Note: the PDK is modified. The flow below ran on ASAP7 with modified .lib files, in which the cells' delays, pin capacitances and power were randomly rescaled. The results are therefore not those of the original ASAP7. The other PDK files (.lef, .gds, wire RC) are unchanged.

**src/rtl/cpu_ctl_pkg.sv**
```systemverilog
// Shared definitions for the multi-cycle CPU control FSM.
//   - opcode constants for the supported instruction set
//   - ALU operation codes and datapath mux select constants
//   - FSM state encoding (4-bit binary)
//   - ctl_t: the bundle of datapath strobes produced for each state
//   - op_known(): true for opcodes the control unit can execute
package cpu_ctl_pkg;

  localparam int OP_W    = 6;
  localparam int ALUOP_W = 3;

  // Opcodes (IR[31:26])
  localparam logic [OP_W-1:0] OP_RTYPE = 6'b000000;
  localparam logic [OP_W-1:0] OP_ORI   = 6'b001101;
  localparam logic [OP_W-1:0] OP_LW    = 6'b100011;
  localparam logic [OP_W-1:0] OP_SW    = 6'b101011;
  localparam logic [OP_W-1:0] OP_BEQ   = 6'b000100;
  localparam logic [OP_W-1:0] OP_J     = 6'b000010;

  // ALU operation codes
  localparam logic [ALUOP_W-1:0] ALUOP_ADD   = 3'b000;
  localparam logic [ALUOP_W-1:0] ALUOP_SUB   = 3'b001;
  localparam logic [ALUOP_W-1:0] ALUOP_OR    = 3'b010;
  localparam logic [ALUOP_W-1:0] ALUOP_FUNCT = 3'b100;

  // ALU B input select
  localparam logic [1:0] SRCB_RT     = 2'b00;
  localparam logic [1:0] SRCB_FOUR   = 2'b01;
  localparam logic [1:0] SRCB_IMM    = 2'b10;
  localparam logic [1:0] SRCB_IMM_SH = 2'b11;

  // Next-PC select
  localparam logic [1:0] PCSRC_ALU    = 2'b00;
  localparam logic [1:0] PCSRC_ALUOUT = 2'b01;
  localparam logic [1:0] PCSRC_JUMP   = 2'b10;

  // FSM states; encodings 13..15 are unreachable and recover to S_IDLE.
  typedef enum logic [3:0] {
    S_IDLE    = 4'd0,
    S_FETCH   = 4'd1,
    S_DECODE  = 4'd2,
    S_EXE_R   = 4'd3,
    S_WB_R    = 4'd4,
    S_EXE_I   = 4'd5,
    S_WB_I    = 4'd6,
    S_MEM_ADR = 4'd7,
    S_MEM_RD  = 4'd8,
    S_MEM_WB  = 4'd9,
    S_MEM_WR  = 4'd10,
    S_BRANCH  = 4'd11,
    S_JUMP    = 4'd12
  } state_t;

  // Datapath strobes driven from the current state.
  typedef struct packed {
    logic               pc_write;
    logic               ir_write;
    logic               i_or_d;
    logic               mem_read;
    logic               mem_write;
    logic               mem_to_reg;
    logic               reg_dst;
    logic               reg_write;
    logic               alu_src_a;
    logic [1:0]         alu_src_b;
    logic [ALUOP_W-1:0] alu_op;
    logic               ext_op;
    logic [1:0]         pc_src;
  } ctl_t;

  function automatic logic op_known(input logic [OP_W-1:0] op);
    return (op == OP_RTYPE) || (op == OP_ORI) || (op == OP_LW) ||
           (op == OP_SW)    || (op == OP_BEQ) || (op == OP_J);
  endfunction

endpackage

```
**src/rtl/ctl_out_decode.sv**
```systemverilog
// Combinational strobe decode for the multi-cycle control FSM.
// Ports:
//   state      in   current FSM state
//   zero       in   ALU zero flag (branch decision in S_BRANCH)
//   mem_ready  in   memory completes its access this cycle (fetch commit)
//   ctl        out  datapath strobe bundle
// Every strobe defaults to 0; each state only raises what it needs, so
// S_IDLE and any unreachable encoding produce an all-zero bundle.
module ctl_out_decode
  import cpu_ctl_pkg::*;
(
  input  state_t state,
  input  logic   zero,
  input  logic   mem_ready,
  output ctl_t   ctl
);

  always_comb begin
    ctl = '0;
    case (state)
      S_FETCH: begin
        ctl.mem_read  = 1'b1;
        ctl.i_or_d    = 1'b0;
        ctl.alu_src_a = 1'b0;
        ctl.alu_src_b = SRCB_FOUR;
        ctl.alu_op    = ALUOP_ADD;
        ctl.pc_src    = PCSRC_ALU;
        // PC+4 and the IR load commit together, only when the word arrives.
        ctl.ir_write  = mem_ready;
        ctl.pc_write  = mem_ready;
      end
      S_DECODE: begin
        // Precompute the branch target PC + (sext(imm) << 2) into ALUOut.
        ctl.alu_src_a = 1'b0;
        ctl.alu_src_b = SRCB_IMM_SH;
        ctl.ext_op    = 1'b1;
        ctl.alu_op    = ALUOP_ADD;
      end
      S_EXE_R: begin
        ctl.alu_src_a = 1'b1;
        ctl.alu_src_b = SRCB_RT;
        ctl.alu_op    = ALUOP_FUNCT;
      end
      S_WB_R: begin
        ctl.reg_write  = 1'b1;
        ctl.reg_dst    = 1'b1;
        ctl.mem_to_reg = 1'b0;
      end
      S_EXE_I: begin
        // ori zero-extends its immediate.
        ctl.alu_src_a = 1'b1;
        ctl.alu_src_b = SRCB_IMM;
        ctl.ext_op    = 1'b0;
        ctl.alu_op    = ALUOP_OR;
      end
      S_WB_I: begin
        ctl.reg_write  = 1'b1;
        ctl.reg_dst    = 1'b0;
        ctl.mem_to_reg = 1'b0;
      end
      S_MEM_ADR: begin
        ctl.alu_src_a = 1'b1;
        ctl.alu_src_b = SRCB_IMM;
        ctl.ext_op    = 1'b1;
        ctl.alu_op    = ALUOP_ADD;
      end
      S_MEM_RD: begin
        ctl.mem_read = 1'b1;
        ctl.i_or_d   = 1'b1;
      end
      S_MEM_WB: begin
        ctl.reg_write  = 1'b1;
        ctl.reg_dst    = 1'b0;
        ctl.mem_to_reg = 1'b1;
      end
      S_MEM_WR: begin
        // Held for the whole wait; memory commits on the mem_ready cycle.
        ctl.mem_write = 1'b1;
        ctl.i_or_d    = 1'b1;
      end
      S_BRANCH: begin
        ctl.alu_src_a = 1'b1;
        ctl.alu_src_b = SRCB_RT;
        ctl.alu_op    = ALUOP_SUB;
        ctl.pc_src    = PCSRC_ALUOUT;
        ctl.pc_write  = zero;
      end
      S_JUMP: begin
        ctl.pc_src   = PCSRC_JUMP;
        ctl.pc_write = 1'b1;
      end
      default: ctl = '0;
    endcase
  end

endmodule

```
**src/rtl/multi_cycle_control.sv**
```systemverilog
// Moore control FSM for the multi-cycle CPU datapath.
// Supports R-type, ori, lw, sw, beq and j; unknown opcodes are executed as
// a NOP (FETCH, DECODE, back to FETCH) with a one-cycle illegal_op pulse.
// Ports:
//   clk, rst            clock; synchronous active-high reset
//   op                  IR opcode, only looked at in S_DECODE
//   zero                ALU zero flag for beq
//   mem_ready           memory access completes this cycle
//   pc_write .. pc_src  datapath strobes (see ctl_out_decode)
//   illegal_op          pulse in S_DECODE for an unknown opcode
//   state_o             current state encoding, for debug
// Memory handshake: a request (mem_read or mem_write) is held constant
// while mem_ready is 0; the cycle in which mem_ready is 1 is the single
// cycle the access completes, and the FSM leaves the state on that edge.
module multi_cycle_control
  import cpu_ctl_pkg::*;
#(
  parameter int OP_W_P    = OP_W,
  parameter int ALUOP_W_P = ALUOP_W
) (
  input  logic                 clk,
  input  logic                 rst,
  input  logic [OP_W_P-1:0]    op,
  input  logic                 zero,
  input  logic                 mem_ready,
  output logic                 pc_write,
  output logic                 ir_write,
  output logic                 i_or_d,
  output logic                 mem_read,
  output logic                 mem_write,
  output logic                 mem_to_reg,
  output logic                 reg_dst,
  output logic                 reg_write,
  output logic                 alu_src_a,
  output logic [1:0]           alu_src_b,
  output logic [ALUOP_W_P-1:0] alu_op,
  output logic                 ext_op,
  output logic [1:0]           pc_src,
  output logic                 illegal_op,
  output logic [3:0]           state_o
);

  state_t state_q;
  state_t state_d;
  // Remembers lw vs sw from S_DECODE so S_MEM_ADR does not depend on op,
  // which the datapath may change once decode is over.
  logic   is_sw_q;
  ctl_t   ctl;

  always_ff @(posedge clk) begin
    if (rst) begin
      state_q <= S_IDLE;
      is_sw_q <= 1'b0;
    end else begin
      state_q <= state_d;
      if (state_q == S_DECODE) begin
        is_sw_q <= (op == OP_SW);
      end
    end
  end

  always_comb begin
    state_d = S_IDLE;
    case (state_q)
      S_IDLE:   state_d = S_FETCH;
      S_FETCH:  state_d = mem_ready ? S_DECODE : S_FETCH;
      S_DECODE: begin
        case (op)
          OP_RTYPE: state_d = S_EXE_R;
          OP_ORI:   state_d = S_EXE_I;
          OP_LW:    state_d = S_MEM_ADR;
          OP_SW:    state_d = S_MEM_ADR;
          OP_BEQ:   state_d = S_BRANCH;
          OP_J:     state_d = S_JUMP;
          default:  state_d = S_FETCH;
        endcase
      end
      S_EXE_R:   state_d = S_WB_R;
      S_WB_R:    state_d = S_FETCH;
      S_EXE_I:   state_d = S_WB_I;
      S_WB_I:    state_d = S_FETCH;
      S_MEM_ADR: state_d = is_sw_q ? S_MEM_WR : S_MEM_RD;
      S_MEM_RD:  state_d = mem_ready ? S_MEM_WB : S_MEM_RD;
      S_MEM_WB:  state_d = S_FETCH;
      S_MEM_WR:  state_d = mem_ready ? S_FETCH : S_MEM_WR;
      S_BRANCH:  state_d = S_FETCH;
      S_JUMP:    state_d = S_FETCH;
      default:   state_d = S_IDLE;
    endcase
  end

  ctl_out_decode u_decode (
    .state     (state_q),
    .zero      (zero),
    .mem_ready (mem_ready),
    .ctl       (ctl)
  );

  assign pc_write   = ctl.pc_write;
  assign ir_write   = ctl.ir_write;
  assign i_or_d     = ctl.i_or_d;
  assign mem_read   = ctl.mem_read;
  assign mem_write  = ctl.mem_write;
  assign mem_to_reg = ctl.mem_to_reg;
  assign reg_dst    = ctl.reg_dst;
  assign reg_write  = ctl.reg_write;
  assign alu_src_a  = ctl.alu_src_a;
  assign alu_src_b  = ctl.alu_src_b;
  assign alu_op     = ctl.alu_op;
  assign ext_op     = ctl.ext_op;
  assign pc_src     = ctl.pc_src;

  assign illegal_op = (state_q == S_DECODE) && !op_known(op);
  assign state_o    = state_q;

endmodule

```
**config.mk**
```make
export PLATFORM = asap7
export DESIGN_NAME = multi_cycle_control
export DESIGN_NICKNAME = d
export VERILOG_FILES = /design/src/rtl/cpu_ctl_pkg.sv /design/src/rtl/ctl_out_decode.sv /design/src/rtl/multi_cycle_control.sv
export SDC_FILE = /design/constraint.sdc
export NUM_CORES = 1
export LEC_CHECK = 0
export BC_NLDM_LIB_FILES = /design/modified/asap7sc7p5t_AO_RVT_FF_nldm_211120.lib /design/modified/asap7sc7p5t_INVBUF_RVT_FF_nldm_220122.lib /design/modified/asap7sc7p5t_OA_RVT_FF_nldm_211120.lib /design/modified/asap7sc7p5t_SIMPLE_RVT_FF_nldm_211120.lib /design/modified/asap7sc7p5t_SEQ_RVT_FF_nldm_220123.lib
export BUFFER_PORTS_ARGS = -buffer_cell BUFx2_ASAP7_75t_R
export CORE_MARGIN = 1
export CORE_UTILIZATION = 30
export CORNER = BC
export DETAILED_ROUTE_END_ITERATION = 8
export HOLD_SLACK_MARGIN = 15.0
export PLACE_DENSITY_LB_ADDON = 0.08
export SETUP_SLACK_MARGIN = 2.0
export SLEW_MARGIN = 20
export SYNTH_ARGS = -nofsm -noshare
export SYNTH_HDL_FRONTEND = slang
export SYNTH_SLANG_ARGS = --single-unit
```
**constraint.sdc**
```tcl
# times in ps, capacitances in fF
create_clock -name clk -period 250 [get_ports clk]
set_clock_uncertainty 5 [all_clocks]
set_input_delay 0 -clock clk [delete_from_list [all_inputs] [get_ports clk]]
set_output_delay 0 -clock clk [all_outputs]
set_load 0.5 [all_outputs]
```
**asap7_excerpts/config.mk**
```make
# Some lines of asap7/config.mk
# The design's config.mk overrides what is set with ?=.
export DONT_USE_CELLS          = *x1p*_ASAP7* *xp*_ASAP7*
export DONT_USE_CELLS          += SDF* ICG*
export MIN_ROUTING_LAYER       ?= M2
export MIN_CLK_ROUTING_LAYER   ?= M4
export MAX_ROUTING_LAYER       ?= M7
```
**asap7_excerpts/tech.lef**
```lef
# Some lines of asap7/lef/asap7_tech_1x_201209.lef
LAYER M1
  TYPE ROUTING ;
  DIRECTION VERTICAL ;
  PITCH 0.036 ;
  WIDTH 0.018 ;
END M1
LAYER M2
  TYPE ROUTING ;
  DIRECTION HORIZONTAL ;
  WIDTH 0.018 ;
  PITCH 0.045 0.036 ;
END M2
LAYER M3
  TYPE ROUTING ;
  DIRECTION VERTICAL ;
  PITCH 0.036 ;
  WIDTH 0.018 ;
END M3
LAYER M4
  TYPE ROUTING ;
  DIRECTION HORIZONTAL ;
  PITCH 0.048 ;
  WIDTH 0.024 ;
END M4
LAYER M5
  TYPE ROUTING ;
  DIRECTION VERTICAL ;
  PITCH 0.048 ;
  WIDTH 0.024 ;
END M5
LAYER M6
  TYPE ROUTING ;
  DIRECTION HORIZONTAL ;
  PITCH 0.064 ;
  WIDTH 0.032 ;
END M6
LAYER M7
  TYPE ROUTING ;
  DIRECTION VERTICAL ;
  PITCH 0.064 ;
  WIDTH 0.032 ;
  TYPE ROUTING ;
  DIRECTION VERTICAL ;
END M7
# Some lines of asap7/lef/asap7sc7p5t_28_R_1x_220121a.lef
SITE asap7sc7p5t
  CLASS CORE ;
  SIZE 0.054 BY 0.270 ;
END asap7sc7p5t
```
**asap7_excerpts/setRC.tcl**
```tcl
# Some lines of asap7/setRC.tcl
# kohm/um and fF/um, for estimates until the routed wires are extracted.
set_layer_rc -layer M2 -resistance 4.62311E-02 -capacitance 1.84542E-01
set_layer_rc -layer M3 -resistance 3.63251E-02 -capacitance 1.53955E-01
set_layer_rc -layer M4 -resistance 2.03083E-02 -capacitance 1.89434E-01
set_layer_rc -layer M5 -resistance 1.93005E-02 -capacitance 1.71593E-01
set_layer_rc -layer M6 -resistance 1.18619E-02 -capacitance 1.76146E-01
set_layer_rc -layer M7 -resistance 1.25311E-02 -capacitance 1.47030E-01
set_wire_rc -signal -resistance 3.23151E-02 -capacitance 1.73323E-01
set_wire_rc -clock -resistance 5.13971E-02 -capacitance 1.44549E-01
```
**asap7_excerpts/modified/cells.lib**
```liberty
/* modified .lib: these are not the original PDK's values */
/* An excerpt, not the whole library; the values are the modified ones that the flow read. It holds,
   for a selection of cell families, the type with the most total area after synthesis of run 1. It
   also covers part of the worst setup path after layout of run 1. Delay tables are given for some
   arcs of that path, cut to the rows and columns near its slews and loads. Where several tables fit
   an arc's edges, the slowest sets its delay; tables that set no delay on this path are left out.
   Further tables are examples, with their first few index points only. Units and nominal
   conditions, the same in each file, are given once. Other cells, attributes and tables are
   omitted. */
/* /design/modified/asap7sc7p5t_AO_RVT_FF_nldm_211120.lib (modified) */
library (asap7sc7p5t_AO_RVT_FF_nldm_211120) {
  delay_model : table_lookup;
  capacitive_load_unit (1,ff);
  leakage_power_unit : "1pW";
  time_unit : "1ps";
  voltage_unit : "1V";
  input_threshold_pct_fall : 50;
  input_threshold_pct_rise : 50;
  nom_voltage : 0.77;
  output_threshold_pct_fall : 50;
  output_threshold_pct_rise : 50;
  slew_lower_threshold_pct_fall : 10;
  slew_lower_threshold_pct_rise : 10;
  slew_upper_threshold_pct_fall : 90;
  slew_upper_threshold_pct_rise : 90;
  lu_table_template (delay_template_7x7_x1) {
    variable_1 : input_net_transition;
    variable_2 : total_output_net_capacitance;
  }
  cell (AO32x1_ASAP7_75t_R) {
    area : 0.11664;
    leakage_power () {
      value : 90.7752;
    }
    pin (Y) {
      direction : output;
      function : "(A1 * A2 * A3) + (B1 * B2)";
      max_capacitance : 46.08;
      timing () {
        related_pin : "A1";
        timing_sense : positive_unate;
        timing_type : combinational;
        cell_rise (delay_template_7x7_x1) {
          index_1 ("5, 10");
          index_2 ("0.72, 1.44");
          values ( \
            "18.4313, 21.3727", \
            "19.9195, 22.8545" \
          );
        }
      }
    }
    pin (A1) {
      direction : input;
      capacitance : 0.689357;
    }
    pin (A2) {
      direction : input;
      capacitance : 0.582474;
    }
    pin (A3) {
      direction : input;
      capacitance : 0.641636;
    }
    pin (B1) {
      direction : input;
      capacitance : 0.602527;
    }
    pin (B2) {
      direction : input;
      capacitance : 0.54943;
    }
  }
}
/* /design/modified/asap7sc7p5t_INVBUF_RVT_FF_nldm_220122.lib (modified) */
library (asap7sc7p5t_INVBUF_RVT_FF_nldm_211120) {
  lu_table_template (delay_template_7x7_x1) {
    variable_1 : input_net_transition;
    variable_2 : total_output_net_capacitance;
  }
  cell (BUFx12f_ASAP7_75t_R) {
    area : 0.26244;
    leakage_power () {
      value : 652.325;
    }
    pin (Y) {
      direction : output;
      function : "A";
      max_capacitance : 368.64;
    }
    pin (A) {
      direction : input;
      capacitance : 2.47166;
    }
  }
  cell (BUFx2_ASAP7_75t_R) {
    area : 0.0729;
    pin (Y) {
      direction : output;
      function : "A";
      max_capacitance : 92.16;
      timing () {
        related_pin : "A";
        timing_sense : positive_unate;
        timing_type : combinational;
        cell_fall (delay_template_7x7_x1) {
          index_1 ("5, 10");
          index_2 ("1.44, 2.88");
          values ( \
            "16.476, 19.1948", \
            "18.4906, 21.2115" \
          );
        }
      }
    }
    pin (A) {
      direction : input;
      capacitance : 0.54819;
    }
  }
  cell (INVx1_ASAP7_75t_R) {
    area : 0.04374;
    leakage_power () {
      value : 38.8133;
    }
    pin (Y) {
      direction : output;
      function : "!A";
      max_capacitance : 46.08;
      timing () {
        related_pin : "A";
        timing_sense : negative_unate;
        timing_type : combinational;
        cell_rise (delay_template_7x7_x1) {
          index_1 ("5, 10");
          index_2 ("0.72, 1.44, 2.88");
          values ( \
            "3.80956, 5.2581, 8.09456", \
            "4.89367, 6.49158, 9.31527" \
          );
        }
      }
    }
    pin (A) {
      direction : input;
      capacitance : 0.779436;
    }
  }
}
/* /design/modified/asap7sc7p5t_OA_RVT_FF_nldm_211120.lib (modified) */
library (asap7sc7p5t_OA_RVT_FF_nldm_211120) {
  lu_table_template (delay_template_7x7_x1) {
    variable_1 : input_net_transition;
    variable_2 : total_output_net_capacitance;
  }
  power_lut_template (power_template_7x7_x1) {
    variable_1 : input_transition_time;
    variable_2 : total_output_net_capacitance;
  }
  cell (OA211x2_ASAP7_75t_R) {
    area : 0.11664;
    pin (Y) {
      direction : output;
      function : "(A1 * B * C) + (A2 * B * C)";
      max_capacitance : 92.16;
      timing () {
        related_pin : "C";
        timing_sense : positive_unate;
        timing_type : combinational;
        when : "(A1 * A2 * B)";
        cell_fall (delay_template_7x7_x1) {
          index_1 ("10, 20");
          index_2 ("1.44, 2.88");
          values ( \
            "22.6498, 24.9548", \
            "25.2415, 27.5504" \
          );
        }
      }
    }
    pin (A1) {
      direction : input;
      capacitance : 0.660223;
    }
    pin (A2) {
      direction : input;
      capacitance : 0.695911;
    }
    pin (B) {
      direction : input;
      capacitance : 0.533161;
    }
    pin (C) {
      direction : input;
      capacitance : 0.545658;
    }
  }
  cell (OA21x2_ASAP7_75t_R) {
    area : 0.10206;
    leakage_power () {
      value : 84.059;
    }
    pin (Y) {
      direction : output;
      function : "(A1 * B) + (A2 * B)";
      max_capacitance : 92.16;
      internal_power () {
        related_pin : "B";
        when : "(!A1 * A2)";
        rise_power (power_template_7x7_x1) {
          index_1 ("5, 10");
          index_2 ("1.44, 2.88");
          values ( \
            "0.238788, 0.249839", \
            "0.232299, 0.242617" \
          );
        }
      }
    }
    pin (A1) {
      direction : input;
      capacitance : 0.754396;
    }
    pin (A2) {
      direction : input;
      capacitance : 0.791158;
    }
    pin (B) {
      direction : input;
      capacitance : 0.776312;
    }
  }
}
/* /design/modified/asap7sc7p5t_SIMPLE_RVT_FF_nldm_211120.lib (modified) */
library (asap7sc7p5t_SIMPLE_RVT_FF_nldm_250407) {
  lu_table_template (delay_template_7x7) {
    variable_1 : input_net_transition;
    variable_2 : total_output_net_capacitance;
  }
  power_lut_template (power_template_7x7) {
    variable_1 : input_transition_time;
    variable_2 : total_output_net_capacitance;
  }
  cell (AND2x4_ASAP7_75t_R) {
    area : 0.1458;
    pin (Y) {
      direction : output;
      function : "(A * B)";
      max_capacitance : 184.32;
      timing () {
        related_pin : "A";
        timing_sense : positive_unate;
        timing_type : combinational;
        cell_fall (delay_template_7x7) {
          index_1 ("20, 40, 80");
          index_2 ("2.88, 5.76");
          values ( \
            "19.2737, 21.5035", \
            "24.3851, 26.717", \
            "31.6507, 34.1595" \
          );
        }
      }
    }
    pin (A) {
      direction : input;
      capacitance : 1.09444;
    }
    pin (B) {
      direction : input;
      capacitance : 1.05468;
    }
  }
  cell (AND3x1_ASAP7_75t_R) {
    area : 0.08748;
    cell_leakage_power : 39.979;
    leakage_power () {
      value : 39.979;
    }
    pin (Y) {
      direction : output;
      function : "(A * B * C)";
      max_capacitance : 46.08;
      internal_power () {
        related_pin : "C";
        rise_power (power_template_7x7) {
          index_1 ("5, 10");
          index_2 ("0.72, 1.44");
          values ( \
            "0.358504, 0.368239", \
            "0.347933, 0.357563" \
          );
        }
      }
    }
    pin (A) {
      direction : input;
      capacitance : 0.633722;
    }
    pin (B) {
      direction : input;
      capacitance : 0.594074;
    }
    pin (C) {
      direction : input;
      capacitance : 0.626054;
    }
  }
  cell (NAND2x1_ASAP7_75t_R) {
    area : 0.08748;
    cell_leakage_power : 73.0228;
    leakage_power () {
      value : 73.0228;
    }
    pin (Y) {
      direction : output;
      function : "(!A) + (!B)";
      max_capacitance : 46.08;
      timing () {
        related_pin : "A";
        timing_sense : negative_unate;
        timing_type : combinational;
        cell_rise (delay_template_7x7) {
          index_1 ("5, 10");
          index_2 ("0.72, 1.44, 2.88");
          values ( \
            "8.68553, 10.9281, 15.2872", \
            "10.5213, 12.7772, 17.166" \
          );
        }
      }
    }
    pin (A) {
      direction : input;
      capacitance : 1.51057;
    }
    pin (B) {
      direction : input;
      capacitance : 1.51277;
    }
  }
  cell (NOR2x1_ASAP7_75t_R) {
    area : 0.08748;
    cell_leakage_power : 30.7348;
    leakage_power () {
      value : 30.7348;
    }
    pin (Y) {
      direction : output;
      function : "(!A * !B)";
      max_capacitance : 46.08;
      timing () {
        related_pin : "A";
        timing_sense : negative_unate;
        timing_type : combinational;
        cell_rise (delay_template_7x7) {
          index_1 ("5, 10");
          index_2 ("0.72, 1.44, 2.88");
          values ( \
            "7.34494, 9.38989, 13.3896", \
            "8.66425, 10.7745, 14.7941" \
          );
        }
      }
    }
    pin (A) {
      direction : input;
      capacitance : 1.45985;
    }
    pin (B) {
      direction : input;
      capacitance : 1.47961;
    }
  }
  cell (OR4x1_ASAP7_75t_R) {
    area : 0.10206;
    cell_leakage_power : 81.9481;
    leakage_power () {
      value : 81.9481;
    }
    pin (Y) {
      direction : output;
      function : "(A) + (B) + (C) + (D)";
      max_capacitance : 46.08;
      timing () {
        related_pin : "A";
        timing_sense : positive_unate;
        timing_type : combinational;
        cell_rise (delay_template_7x7) {
          index_1 ("5, 10");
          index_2 ("0.72, 1.44, 2.88");
          values ( \
            "10.2705, 12.3911, 16.368", \
            "11.738, 13.8611, 17.8497" \
          );
        }
      }
    }
    pin (A) {
      direction : input;
      capacitance : 0.650361;
    }
    pin (B) {
      direction : input;
      capacitance : 0.607509;
    }
    pin (C) {
      direction : input;
      capacitance : 0.606211;
    }
    pin (D) {
      direction : input;
      capacitance : 0.624139;
    }
  }
  cell (XOR2x2_ASAP7_75t_R) {
    area : 0.16038;
    cell_leakage_power : 148.257;
    leakage_power () {
      value : 148.257;
    }
    pin (Y) {
      direction : output;
      function : "(A * !B) + (!A * B)";
      max_capacitance : 92.16;
      timing () {
        related_pin : "A";
        timing_sense : non_unate;
        timing_type : combinational;
        cell_rise (delay_template_7x7) {
          index_1 ("5, 10, 20");
          index_2 ("1.44, 2.88, 5.76");
          values ( \
            "22.2974, 24.7928, 29.0408", \
            "23.7137, 26.2132, 30.4603", \
            "26.177, 28.6785, 32.9283" \
          );
        }
      }
    }
    pin (A) {
      direction : input;
      capacitance : 1.23482;
    }
    pin (B) {
      direction : input;
      capacitance : 1.34136;
    }
  }
}
/* /design/modified/asap7sc7p5t_SEQ_RVT_FF_nldm_220123.lib (modified) */
library (asap7sc7p5t_SEQ_RVT_FF_nldm_220123) {
  lu_table_template (delay_template_7x7) {
    variable_1 : input_net_transition;
    variable_2 : total_output_net_capacitance;
  }
  power_lut_template (passive_power_template_7x1) {
    variable_1 : input_transition_time;
  }
  cell (DFFHQNx1_ASAP7_75t_R) {
    area : 0.2916;
    leakage_power () {
      value : 179.331;
    }
    pin (QN) {
      direction : output;
      function : "IQN";
      max_capacitance : 46.08;
      timing () {
        related_pin : "CLK";
        timing_sense : non_unate;
        timing_type : rising_edge;
        cell_fall (delay_template_7x7) {
          index_1 ("5, 10, 20");
          index_2 ("11.52, 23.04");
          values ( \
            "57.3787, 81.3652", \
            "58.7109, 82.7117", \
            "61.1248, 85.1" \
          );
        }
      }
    }
    pin (CLK) {
      direction : input;
      capacitance : 0.715154;
      internal_power () {
        when : "(!D * !QN)";
        fall_power (passive_power_template_7x1) {
          index_1 ("5, 10");
          values ( \
            "0.481759, 0.47787" \
          );
        }
      }
    }
    pin (D) {
      direction : input;
      capacitance : 0.851249;
    }
    ff (IQN,IQNN) {
      clocked_on : "CLK";
      next_state : "!D";
    }
  }
}
```
# results with the modified .lib
## After elaboration in Yosys (flattened, before gate mapping)

Cells that the tools add are included.

- Divide/modulo/power cells: 0
- Eq/ne operators: 17
- Multiplexer cells: 15
- $lt $le $gt $ge: 0
- $mul: 0
- Bitwise logic cells: 0
- Shift operators: 0
- Reductions and logical operators: 14
- Add/sub/neg operators: 0

Operators by type and width:

| kind | number |
|---|---|
| 6-bit one-hot mux with 6 select lines | 1 |
| 4-bit one-hot mux with 8 select lines | 1 |
| 4-bit equality test, second input constant | 5 |
| 4-bit one-hot mux with 5 select lines | 1 |
| 4-bit by 3-bit equality test with 1-bit output, second input constant | 4 |
| 6-bit equality test, second input constant | 2 |
| 3-bit one-hot mux with 3 select lines | 1 |
| 4-bit by 2-bit equality test with 1-bit output, second input constant | 2 |
| 2-bit OR reduction | 4 |
| 6-bit by 2-bit equality test with 1-bit output, second input constant | 1 |
| 6-bit by 3-bit equality test with 1-bit output, second input constant | 1 |
| 6-bit by 4-bit equality test with 1-bit output, second input constant | 1 |
| 6-bit logical NOT | 1 |
| 1-bit 2-to-1 mux | 6 |
| 6-bit OR reduction | 1 |
| 1-bit logical OR | 5 |
| 4-bit by 1-bit equality test with 1-bit output, second input constant | 1 |
| 4-bit logical NOT | 1 |
| 2-bit 2-to-1 mux | 2 |
| 4-bit 2-to-1 mux | 1 |
| 2-bit one-hot mux with 2 select lines | 1 |
| 1-bit one-hot mux with 3 select lines | 1 |
| 1-bit logical AND | 1 |
| 1-bit logical NOT | 1 |

- Word-level logic and storage cells: 48
- Memory bits (read-only): 0
- Bits in latches: 0
- Memories kept: 0
- Input bits: 10
- Register bits after elaboration: 5
- RAM bits: 0

## Depth between registers and ports, before layout

Gate-level depths: netlist of run 1.

- Depth after elaboration: 8
- Depth in mapped cells: 5
- Mapped depth without buffers: 4

## Hierarchy

Synthesis of run 1 repeated with hierarchy kept, for this count alone.

- Cells, all modules: 96
- Area total of the unflattened synthesis: 10.439 um^2

Modules (own cells, without submodules):

| module | times used | cells each | area each (um^2) |
|---|---|---|---|
| multi_cycle_control | 1 | 59 | 6.823 |
| ctl_out_decode | 1 | 37 | 3.616 |

## Least setup slack after synthesis of run 1

Ideal clock, no wire load.

- Kind: register -> register
- From: reg state_q[0] (netlist: state_o[0])
- To: reg is_sw_q
- Path slack: 98.8 ps
- Buffers on the path: 1
- Cell stages (with the launch flop): 6
- Data required time: 231.8 ps
- Arrival: 133.1 ps
- Clock period less this slack: 151.2 ps
- Cell sequence: DFFHQNx1 > BUFx12f > AND2x4 > AND3x2 > AND4x1 > OA21x2

- Cells in the longest elaborated chain, start to end: 1

Ends and longest elaborated chain:

| item | line | source |
|---|---|---|
| from (decl) | multi_cycle_control.sv:43 | `state_t state_q;` |
| from (signal assigned) | multi_cycle_control.sv:55 | `state_q <= state_d;` |
| 4-bit by 2-bit equality test with 1-bit output | multi_cycle_control.sv:56 | `if (state_q == S_DECODE) begin` |
| to (signal assigned) | multi_cycle_control.sv:57 | `is_sw_q <= (op == OP_SW);` |
| to (decl) | multi_cycle_control.sv:47 | `logic is_sw_q;` |

Every way passes these cells.
A chain may end at the register's enable or synchronous reset.

## Worst setup path after layout of run 1

- From: reg state_q[0] (netlist: state_o[0])
- To: out illegal_op

- Cells in the longest elaborated chain, start to end: 2

Ends and longest elaborated chain:

| item | line | source |
|---|---|---|
| 4-bit by 2-bit equality test with 1-bit output | multi_cycle_control.sv:113 | `assign illegal_op = (state_q == S_DECODE) && !op_known(op);` |
| 1-bit logical AND | multi_cycle_control.sv:113 |  |
| to (decl) | multi_cycle_control.sv:39 | `output logic illegal_op,` |

Every way passes these cells.

## Cells and area after synthesis of run 1, for the excerpt's cell types

Cells by type:

| cell type | number | area (um^2) |
|---|---|---|
| DFFHQNx1 | 5 | 1.458 |
| OA21x2 | 9 | 0.919 |
| AND3x1 | 10 | 0.875 |
| BUFx12f | 2 | 0.525 |
| NOR2x1 | 6 | 0.525 |
| XOR2x2 | 3 | 0.481 |
| OA211x2 | 4 | 0.467 |
| AO32x1 | 3 | 0.350 |
| INVx1 | 8 | 0.350 |
| AND2x4 | 2 | 0.292 |
| NAND2x1 | 3 | 0.262 |
| OR4x1 | 2 | 0.204 |
| BUFx2 | 1 | 0.073 |
| types not in the excerpt (16) | 31 | 3.441 |
| total | 89 | 10.221 |

## Cell delays on the worst setup path of the routed design of run 1

Loads are pin plus wire capacitance. Wire resistance can move a delay away from a plain table lookup.

- Kind: register -> output
- Launch clock arrival: 34.9 ps

Arc by arc:

| cell type | timing arc | edge in and out | wire delay to the input (ps) | input transition (ps) | load capacitance (fF) | cell delay (ps) |
|---|---|---|---|---|---|---|
| DFFHQNx1 | CLK->QN | rise->fall | 0.0 | 15.7 | 15.26 | 66.4 |
| AND2x4 | A->Y | fall->fall | 2.4 | 78.2 | 3.12 | 31.5 |
| AND3x2 | C->Y | fall->fall | 0.2 | 9.8 | 3.90 | 17.9 |
| OA211x2 | C->Y | fall->fall | 0.5 | 15.2 | 0.65 | 22.7 |
| AND2x2 | B->Y | fall->fall | 0.0 | 7.2 | 0.63 | 13.4 |
| BUFx2 | A->Y | fall->fall | 0.1 | 5.3 | 0.61 | 15.0 |

- Arrival: 205.1 ps
- Data required time: 245.0 ps
- Path slack: 39.9 ps

# results with the modified .lib
==> results.toml, run 1 <==
[run_status]
outcome = "finished clean"

[grt]
grt.m3_usage_pct = 9.26
gr-max-usage-layer = "M2"
grt.m2_usage_pct = 10.4
grtUsagem4_pct = 1.25
grt_pass1_wl_um = 383
grt_pass1_vias = 915
grtUsageTotal_pct = 4.93
grt_max_degree = 19
grt.overflow.total = 0

[clocking]
clk_latency_ps = 35
clock_sinks = 5
cts_tree = "done"
numCtsBuffers = 3
cts_root_buffer = "BUFx2"
cts_buffer_depth = 2
htree_levels = 1
clk_pin_slew_ps = 16

[finish]
final_cell_mix = "BUFx2 (48), AND3x1 (10), AND2x2 (9), OA21x2 (9), INVx1 (8)"
final_common_cell = "BUFx2"
antenna_cells = 0
final_layout_size_suffix_gt1_share_pct = 65.2
stdcell_area_um2 = 14.0
syn_to_final_growth_pct = 37.1
nNetsFinal = 143

[yosys]
synth-main-ff-cell = "DFFHQNx1"
ys_ff_latch = 5
syn-cell-area_um2 = 10.2
syn_avg_cell_area_um2 = 0.115
synthesis.nets = 99
yosys.area_share.adder_pct = 0
netlist_instances = 89
synth_comb_area_leader = "simple AND/OR/NAND/NOR gates"
synth_simple_gate_area_share_pct = 36.8
synthArstFlopShare_pct = 0
yosysUniqueCellTypes = 29
synth_warnings = 1
synth-xor-area-share_pct = 6.28
yosysSeqAreaShare_pct = 14.3
synth-compound-area-share_pct = 26.8

[min_path]
min_path_cells = 3
hp-class = "in2reg"

[route]
drc = 0
detail_route.wl_per_cell_um = 1.40
postRouteAntennaNets = 0
vias = 989
routed_via_density = 5.68
first_pass_iters = 2
routed_wl_um = 244
first_iter_violations = 5

[worst_setup_path]
crit_fanout = 9
rr_worst_depth = 5
worstPathRequired_ps = 245
worstSetupStartpointType = "register"
worstSetupEndpointType = "output pin"
path_class = "reg2out"
critPathArrivalTime_ps = 205

[placed_design]
gp_congestion = 0.465
dp_hpwl_um = 195
port_buffers = 31
placed_cell_area_um2 = 12.7
post-place-ws_ps = 74.0

[power_and_ir_drop]
cellPowerDensity_nw_per_um2 = 7630
peakVddDrop_mv = 4.76
p_total_uw = 107
p_leak_nw = 9.03

[timing]
drv_slew = 0
max_freq_mhz = 4760
finalWorstSetupSlack_ps = 39.9
post-route-period-util_pct = 84.0
setup_violations = 0
rsz0062_at_grt = "no"
maxSlewHeadroom_pct = 69.0
finalSetupTns_ps = 0
worst_pin_slew_ps = 99.0
final-hold-violation-count = 0
min_period_ps = 210

[floorplanning]
core_area_um2 = 32.8
die_h_um = 7.84
ios = 32
start_util_pct = 31.2
die-area_um2 = 61.4
placementRows = 21
die_x_um = 7.84

[job]
drv_cap = 0
[through the flow]
stage                     util, %  instances  hold slack [ps]
after detailed placement     38.8        156             18.7
final                        42.8        174             17.9
after CTS                    42.8        174             17.3
after global placement       38.8        156             18.0
after global routing         42.8        174             17.5
after floorplan                 -         89           -0.849
[state kept, by name, summed over array words and instances, names as in the netlist]
signal and count:
is_sw_q 1, state_o 4
[report_power, final]
part,total [mW],internal [mW],switching (mW)
clock network,0.0372,0.0188,0.0185
registers,0.0257,0.0207,0.00500
logic,0.0440,0.0261,0.0179
total,0.107,0.0655,0.0414
[critical path, cell delays in order (launching register included)]
cell	delay (ps)
DFFHQNx1	66
AND2x4	31
AND3x2	18
OA211x2	23
AND2x2	13
BUFx2	15
[per-layer routing]
metal / vias up / wire, um
M6: 0 / 0
M1: 400 / -
M2: 516 / 96
M3: 45 / 113
M7: - / 0
M4: 28 / 12
M5: 0 / 22
[area by class of cell]
type | count | area, um^2
clock buffers | 3 | 0.219
clock inverters | 1 | 0.0729
fillers | 197 | 18.7
inverters | 11 | 0.612
multi-input cells | 67 | 7.14
flip-flops and latches | 5 | 1.46
well taps | 42 | 1.22
repair buffers | 45 | 3.28
[synthesized netlist by cell type (all sizes together) (2+ instances only)]
library cell / number / area [um^2]
AND2: 11 / 1.08
AND3: 11 / 0.977
INV: 11 / 0.612
OA21: 9 / 0.919
BUF: 6 / 1.01
NOR2: 6 / 0.525
DFFHQN: 5 / 1.46
AND4: 4 / 0.423
OA211: 4 / 0.467
AO21: 3 / 0.262
AO32: 3 / 0.350
NAND2: 3 / 0.262
XOR2: 3 / 0.481
OA31: 2 / 0.437
OR4: 2 / 0.204
[logic make-up after synthesis]
kind of cell,after synthesis
AND/OR/NAND/NOR,40
AO/OA/AOI/OAI,23
buffers and inverters,17
flip-flops,5
XOR/XNOR,4
[timing repair]
action,in CTS,in global routing
setup buffers,0,0
setup endpoints to repair,0,0
hold endpoints to repair,5,0
gates resized for setup,0,0
hold buffers,14,0
[worst paths after layout]
path | from | to | slack [ps]
max reg2reg | state_o[2] | state_o[1] | 64
max | state_o[0] | illegal_op | 40
min reg2reg | is_sw_q | state_o[1] | 59
min | op[2] | state_o[0] | 18
No activity file was read; power rests on OpenSTA's default activity.
==> run 2, diff against run 1 <==
ABC_AREA = 1   (was not set)
clock period = 218 ps   (was 250 ps; I/O delays follow)
# results with the modified .lib
==> results.toml, run 2 <==
[yosys]
yosysSeqAreaShare_pct = 13.4
synth_area_leaders = "DFFHQNx1 (13%), NOR2x2 (6.7%), NOR2x1 (6.4%)"
netlist_instances = 98
synth.most_common_cell = "INVx1"
synth_area_leader_cell = "DFFHQNx1"
syn-cell-area_um2 = 10.9
synthArstFlopShare_pct = 0
ys_ff_latch = 5
yosys-top-cells-count = "INVx1 (15), NOR2x1 (8), AND2x2 (7), NAND2x1 (7)"
yosysUniqueCellTypes = 28
synth_warnings = 1
synth-main-ff-cell = "DFFHQNx1"
synth_top_area_share_pct = 13.4
syn_avg_cell_area_um2 = 0.111
synthesis.nets = 108

[timing]
max_freq_mhz = 4940
setup_violations = 0
finalSetupTns_ps = 0
rsz0062_at_grt = "no"
post-route-period-util_pct = 92.9
drv_slew = 0
final-hold-violation-count = 0
maxSlewHeadroom_pct = 80.0
finalWorstSetupSlack_ps = 15.6
worst_pin_slew_ps = 63.9
min_period_ps = 202

[worst_setup_path]
critical_path.slowest_cell = "DFFHQNx1"
crit_path_cell_trace = "NOR2x2 -> AND2x6 -> INVx8 -> NAND2x2 -> AO21x2 -> BUFx2"
critPathArrivalTime_ps = 197
crit_fanout = 6
cp_num_cells = 6
rr_worst_depth = 7
path_class = "reg2out"
slowest_delay_ps = 59
r2r_setup_slack_ps = 34
worstSetupEndpointType = "output pin"
worstPathRequired_ps = 213
worstSetupStartpointType = "register"
path_delay_family = "flip-flops"
cp.buffers_inverters = 2

[route]
routed_via_density = 4.98
detail_route.wl_per_cell_um = 1.23
m4_wirelength_um = 10
vias = 921
wl_m3_um = 104
drc = 0
m2_length_um = 93
first_iter_violations = 8
routed_wl_um = 227
postRouteAntennaNets = 0
first_pass_iters = 2
maxUsedRoutingLayer = "M5"

[placed_design]
gp_congestion = 0.478
port_buffers = 31
dp_hpwl_um = 195
post-place-ws_ps = 37.3

[grt]
grt.overflow.total = 0
grt_pass1_vias = 923
grt_pass1_wl_um = 383
grtUsageTotal_pct = 4.47
grt_max_degree = 9

[finish]
largest_register_ffs = 4
final_layout_size_suffix_gt1_share_pct = 57.3
final_common_cell = "BUFx2"
fillCellCount = 201
antenna_cells = 0
syn_to_final_growth_pct = 38.3
nNetsFinal = 154
final_cell_mix = "BUFx2 (51), INVx1 (15), NOR2x1 (8), AND2x2 (7), NAND2x1 (7)"
post-route-util_pct = 44.6

[clocking]
cts_buffer_depth = 2
cts_setup_buffers = 0
htree_levels = 1
clock_sinks = 5
clk_latency_ps = 33
cts_tree = "done"
cts_root_buffer = "BUFx2"
numCtsBuffers = 3
clk_pin_slew_ps = 13

[floorplanning]
ios = 32
placementRows = 21
core_area_um2 = 33.7
die_h_um = 8.02
die-area_um2 = 64.3
start_util_pct = 32.3
die_x_um = 8.02

[job]
drv_cap = 0

[min_path]
hp-class = "in2reg"
min_path_cells = 5

[power_and_ir_drop]
cellPowerDensity_nw_per_um2 = 9590
p_leak_nw = 10.1
peakVddDrop_mv = 2.46

[run_status]
outcome = "finished clean"
-- run 2: cell count changes after synthesis, moves of 4 or more --
cell     change
AND3x1       -4
INVx1        +7
NAND2x1      +4
NOR2x2       +5
OA21x2       -9
OAI21x1      +6
-- run 2: cell type report --
type                            count  area [um^2]  area share, %
Clock buffer                        4        0.335           2.23
Timing Repair Buffer               48         3.50           23.3
Inverter                           20         1.18           7.86
Multi-Input combinational cell     66         7.30           48.6
Tap cell                           42         1.22           8.16
Sequential cell                     5         1.47           9.81
-- run 2: routing by layer --
| metal | up-vias | track usage, % |
|---|---|---|
| M7 | - | 0 |
| M6 | 0 | 0 |
| M5 | 0 | 2.57 |
| M4 | 21 | 1.19 |
| M3 | 36 | 8.38 |
| M2 | 467 | 9.78 |
| M1 | 397 | - |
-- run 2: worst paths after layout --
kind / startpoint / endpoint
max: state_o[1] / alu_src_b[1]
min: rst / state_o[2]
max reg2reg: state_o[2] / is_sw_q
min reg2reg: is_sw_q / state_o[1]
-- run 2: worst reg2reg max path: cells and delay by family, from the launching register on --
kind                   cells  stage delay (ps)
flip-flops                 1               56
buffers and inverters      3               41
AO/OA/AOI/OAI              1               10
AND/OR/NAND/NOR            3               67
-- run 2: logic make-up after synthesis --
| kind of cell | share of synthesized area [%] |
|---|---|
| AO/OA/AOI/OAI | 24.8 |
| AND/OR/NAND/NOR | 42.4 |
| flip-flops | 13.4 |
| buffers and inverters | 19.3 |
-- run 2: what timing repair did --
action,CTS,global route
endpoints found under the setup margin,1,0
hold buffers,17,0
endpoints found under the hold margin,5,0
resized for setup,1,0
-- run 2: report_power, final --
part | internal (mW) | switching [mW]
clock | 0.0341 | 0.0169
sequential | 0.0249 | 0.00753
combinational | 0.0280 | 0.0327
-- run 2: through the flow --
step           cell area [um^2]  hold WS (ps)  std cells  total power, mW
6_report                   15.0          23.5        185            0.144
5_1_grt                    15.0          24.9        185            0.149
4_1_cts                    15.0          24.0        185            0.145
3_5_place_dp               13.4          22.2        164           0.0882
3_3_place_gp               13.4          21.9        164           0.0883
2_1_floorplan              10.9          3.22         98           0.0787
==> run 3, diff against run 2 <==
--- a/config.mk
+++ b/config.mk
@@ -20,2 +20,4 @@
 export SYNTH_HDL_FRONTEND = slang
+export SYNTH_HIERARCHICAL = 1
+export SYNTH_MINIMUM_KEEP_SIZE = 0
 export SYNTH_SLANG_ARGS = --single-unit
==> constraint.sdc (replaced) <==
# times in ps, capacitances in fF
create_clock -name clk -period 218 [get_ports clk]
set_clock_uncertainty 5 [all_clocks]
set_input_delay 21.8 -clock clk [delete_from_list [all_inputs] [get_ports clk]]
set_output_delay 21.8 -clock clk [all_outputs]
set_load 0.5 [all_outputs]
# results with the modified .lib
==> results.toml, run 3 <==
[placed_design]
placed_cells = 186
dp_hpwl_um = 206
gp_congestion = 0.484
port_buffers = 31

[power_and_ir_drop]
p_total_uw = 141
p_sw_uw = 59.6
clockPowerShare_pct = 37.3
p_seq_share_pct = 19.6
p_leak_nw = 9.32
switching_share_pct = 42.2
peakVddDrop_mv = 2.98
p_int_uw = 81.5
cellPowerDensity_nw_per_um2 = 9430
power_frac_comb_pct = 43.1

[finish]
largest_register_ffs = 4
nNetsFinal = 161
fillCellCount = 200
multi_input_area_um2 = 7.58
final_common_cell = "BUFx2"
post-route-util_pct = 40.9
final_layout_size_suffix_gt1_share_pct = 43.3
antenna_cells = 0
final_cell_mix = "BUFx2 (35), INVx1 (22), NOR2x1 (16), OAI21x1 (11), NAND2x1 (11)"
syn_to_final_growth_pct = 29.5
fin_cells = 194
register_area_um2 = 1.47

[yosys]
synth_warnings = 33
synth_top_area_share_pct = 12.6
yosysUniqueCellTypes = 25
synth_area_leader_cell = "DFFHQNx1"
yosys-top-cells-count = "INVx1 (24), NOR2x1 (16), NAND2x1 (11), OAI21x1 (11)"
ys_ff_latch = 5
netlist_instances = 117
synth.most_common_cell = "INVx1"
syn-cell-area_um2 = 11.5
yosysSeqAreaShare_pct = 12.6
synth-main-ff-cell = "DFFHQNx1"
synth_area_leaders = "DFFHQNx1 (13%), NOR2x1 (12%), OAI21x1 (11%)"
syn_avg_cell_area_um2 = 0.0987
synthArstFlopShare_pct = 0
synthesis.nets = 127

[grt]
grt_pass1_wl_um = 405
grtUsageTotal_pct = 4.64
grt_pass1_vias = 973
grt.overflow.total = 0
grt_max_degree = 9

[worst_setup_path]
path_delay_family = "flip-flops"
critical_path.slowest_cell = "DFFHQNx2"
worstSetupEndpointType = "output pin"
worstSetupStartpointType = "register"
path_class = "reg2out"
cp.buffers_inverters = 3
cpMostUsedCell = "OAI21x1"
worstPathRequired_ps = 191
crit_path_cell_trace = "INVx2 -> NOR2x1 -> NAND2x1 -> OAI21x1 -> INVx1 -> OAI21x1 -> BUFx2"
r2r_setup_slack_ps = 59
crit_fanout = 8
slowest_delay_ps = 47
critPathArrivalTime_ps = 181

[route]
postRouteAntennaNets = 0
routed_via_density = 4.88
first_pass_iters = 2
detail_route.wl_per_cell_um = 1.18
first_iter_violations = 9
routed_wl_um = 229
drc = 0
vias = 946

[timing]
setup_violations = 0
rsz0062_at_grt = "no"
drv_slew = 0
maxSlewHeadroom_pct = 83.5
worst_pin_slew_ps = 52.9
final-hold-violation-count = 0
finalSetupTns_ps = 0
post-route-period-util_pct = 95.5
min_period_ps = 208
max_freq_mhz = 4800

[clocking]
htree_levels = 1
clock_sinks = 5
cts_root_buffer = "BUFx2"
cts_buffer_depth = 2
clk_latency_ps = 35
numCtsBuffers = 3
cts_tree = "done"
clk_pin_slew_ps = 14

[floorplanning]
die_h_um = 8.20
die_x_um = 8.20
core_area_um2 = 36.6
start_util_pct = 31.6
placementRows = 22
ios = 32
die-area_um2 = 67.3

[run_status]
outcome = "finished clean"

[job]
drv_cap = 0

[min_path]
hp-class = "in2reg"
## run 3: timing repair
action,CTS,global route
setup buffers,0,3
setup endpoints to repair,5,4
hold buffers,1,0
endpoints found under the hold margin,4,0
resized for setup,2,2
## run 3: logic make-up (layout without fill, tap and decap cells)
group                  Yosys count  count (layout)  synth area share (%)
DFF                              5               5                  12.6
AOI/OAI and AO/OA               24              24                  25.8
and+or+nand+nor                 50              50                  39.8
buffers and inverters           38              71                  21.8
## run 3: worst paths after layout
kind                    from         end  depth (start not counted)
setup / recovery  state_o[2]    pc_write                          7
hold / removal         op[3]     is_sw_q                          4
setup reg to reg  state_o[3]  state_o[0]                          6
hold reg to reg      is_sw_q  state_o[1]                          3
## run 3: worst min-delay path, cell delays in order
cell	delay [ps]
BUFx2	15
AO21x1	17
NAND2x1	10
INVx2	4
## run 3: final cells by class
class	count	share of cell area [%]
multi-input cells	74	50.7
repair buffers	36	17.9
inverters	31	10.7
flip-flops and latches	5	9.84
well taps	44	8.58
clock buffers	4	2.24
## run 3: power by group through the flow
stage / Sequential (mW) / Clock, mW / Combinational, mW
2_1_floorplan: 0.0263 / 0 / 0.0532
3_3_place_gp: 0.0282 / 0 / 0.0609
3_5_place_dp: 0.0281 / 0 / 0.0609
4_1_cts: 0.0274 / 0.0535 / 0.0615
5_1_grt: 0.0278 / 0.0554 / 0.0642
6_report: 0.0277 / 0.0526 / 0.0608
## run 3: per-layer routing
layer	global-route usage [%]	vias to the layer above	share of wire (%)	wire, um
M7	0	-	0	0
M6	0	0	0	0
M5	1.93	0	4.8	11
M4	2.15	18	7.4	17
M3	9.29	43	49	112
M2	9.31	462	38	88
M1	-	423	-	-
## run 3: through the flow
step | worst slack, ps | instance area, um^2 | hold WS, ps
2_1_floorplan | 41.8 | 11.5 | 25.4
3_3_place_gp | 32.6 | 14.2 | 43.5
3_5_place_dp | 30.9 | 14.2 | 43.8
4_1_cts | 4.97 | 14.7 | 18.0
5_1_grt | 2.81 | 15.0 | 18.5
6_report | 9.75 | 15.0 | 18.2
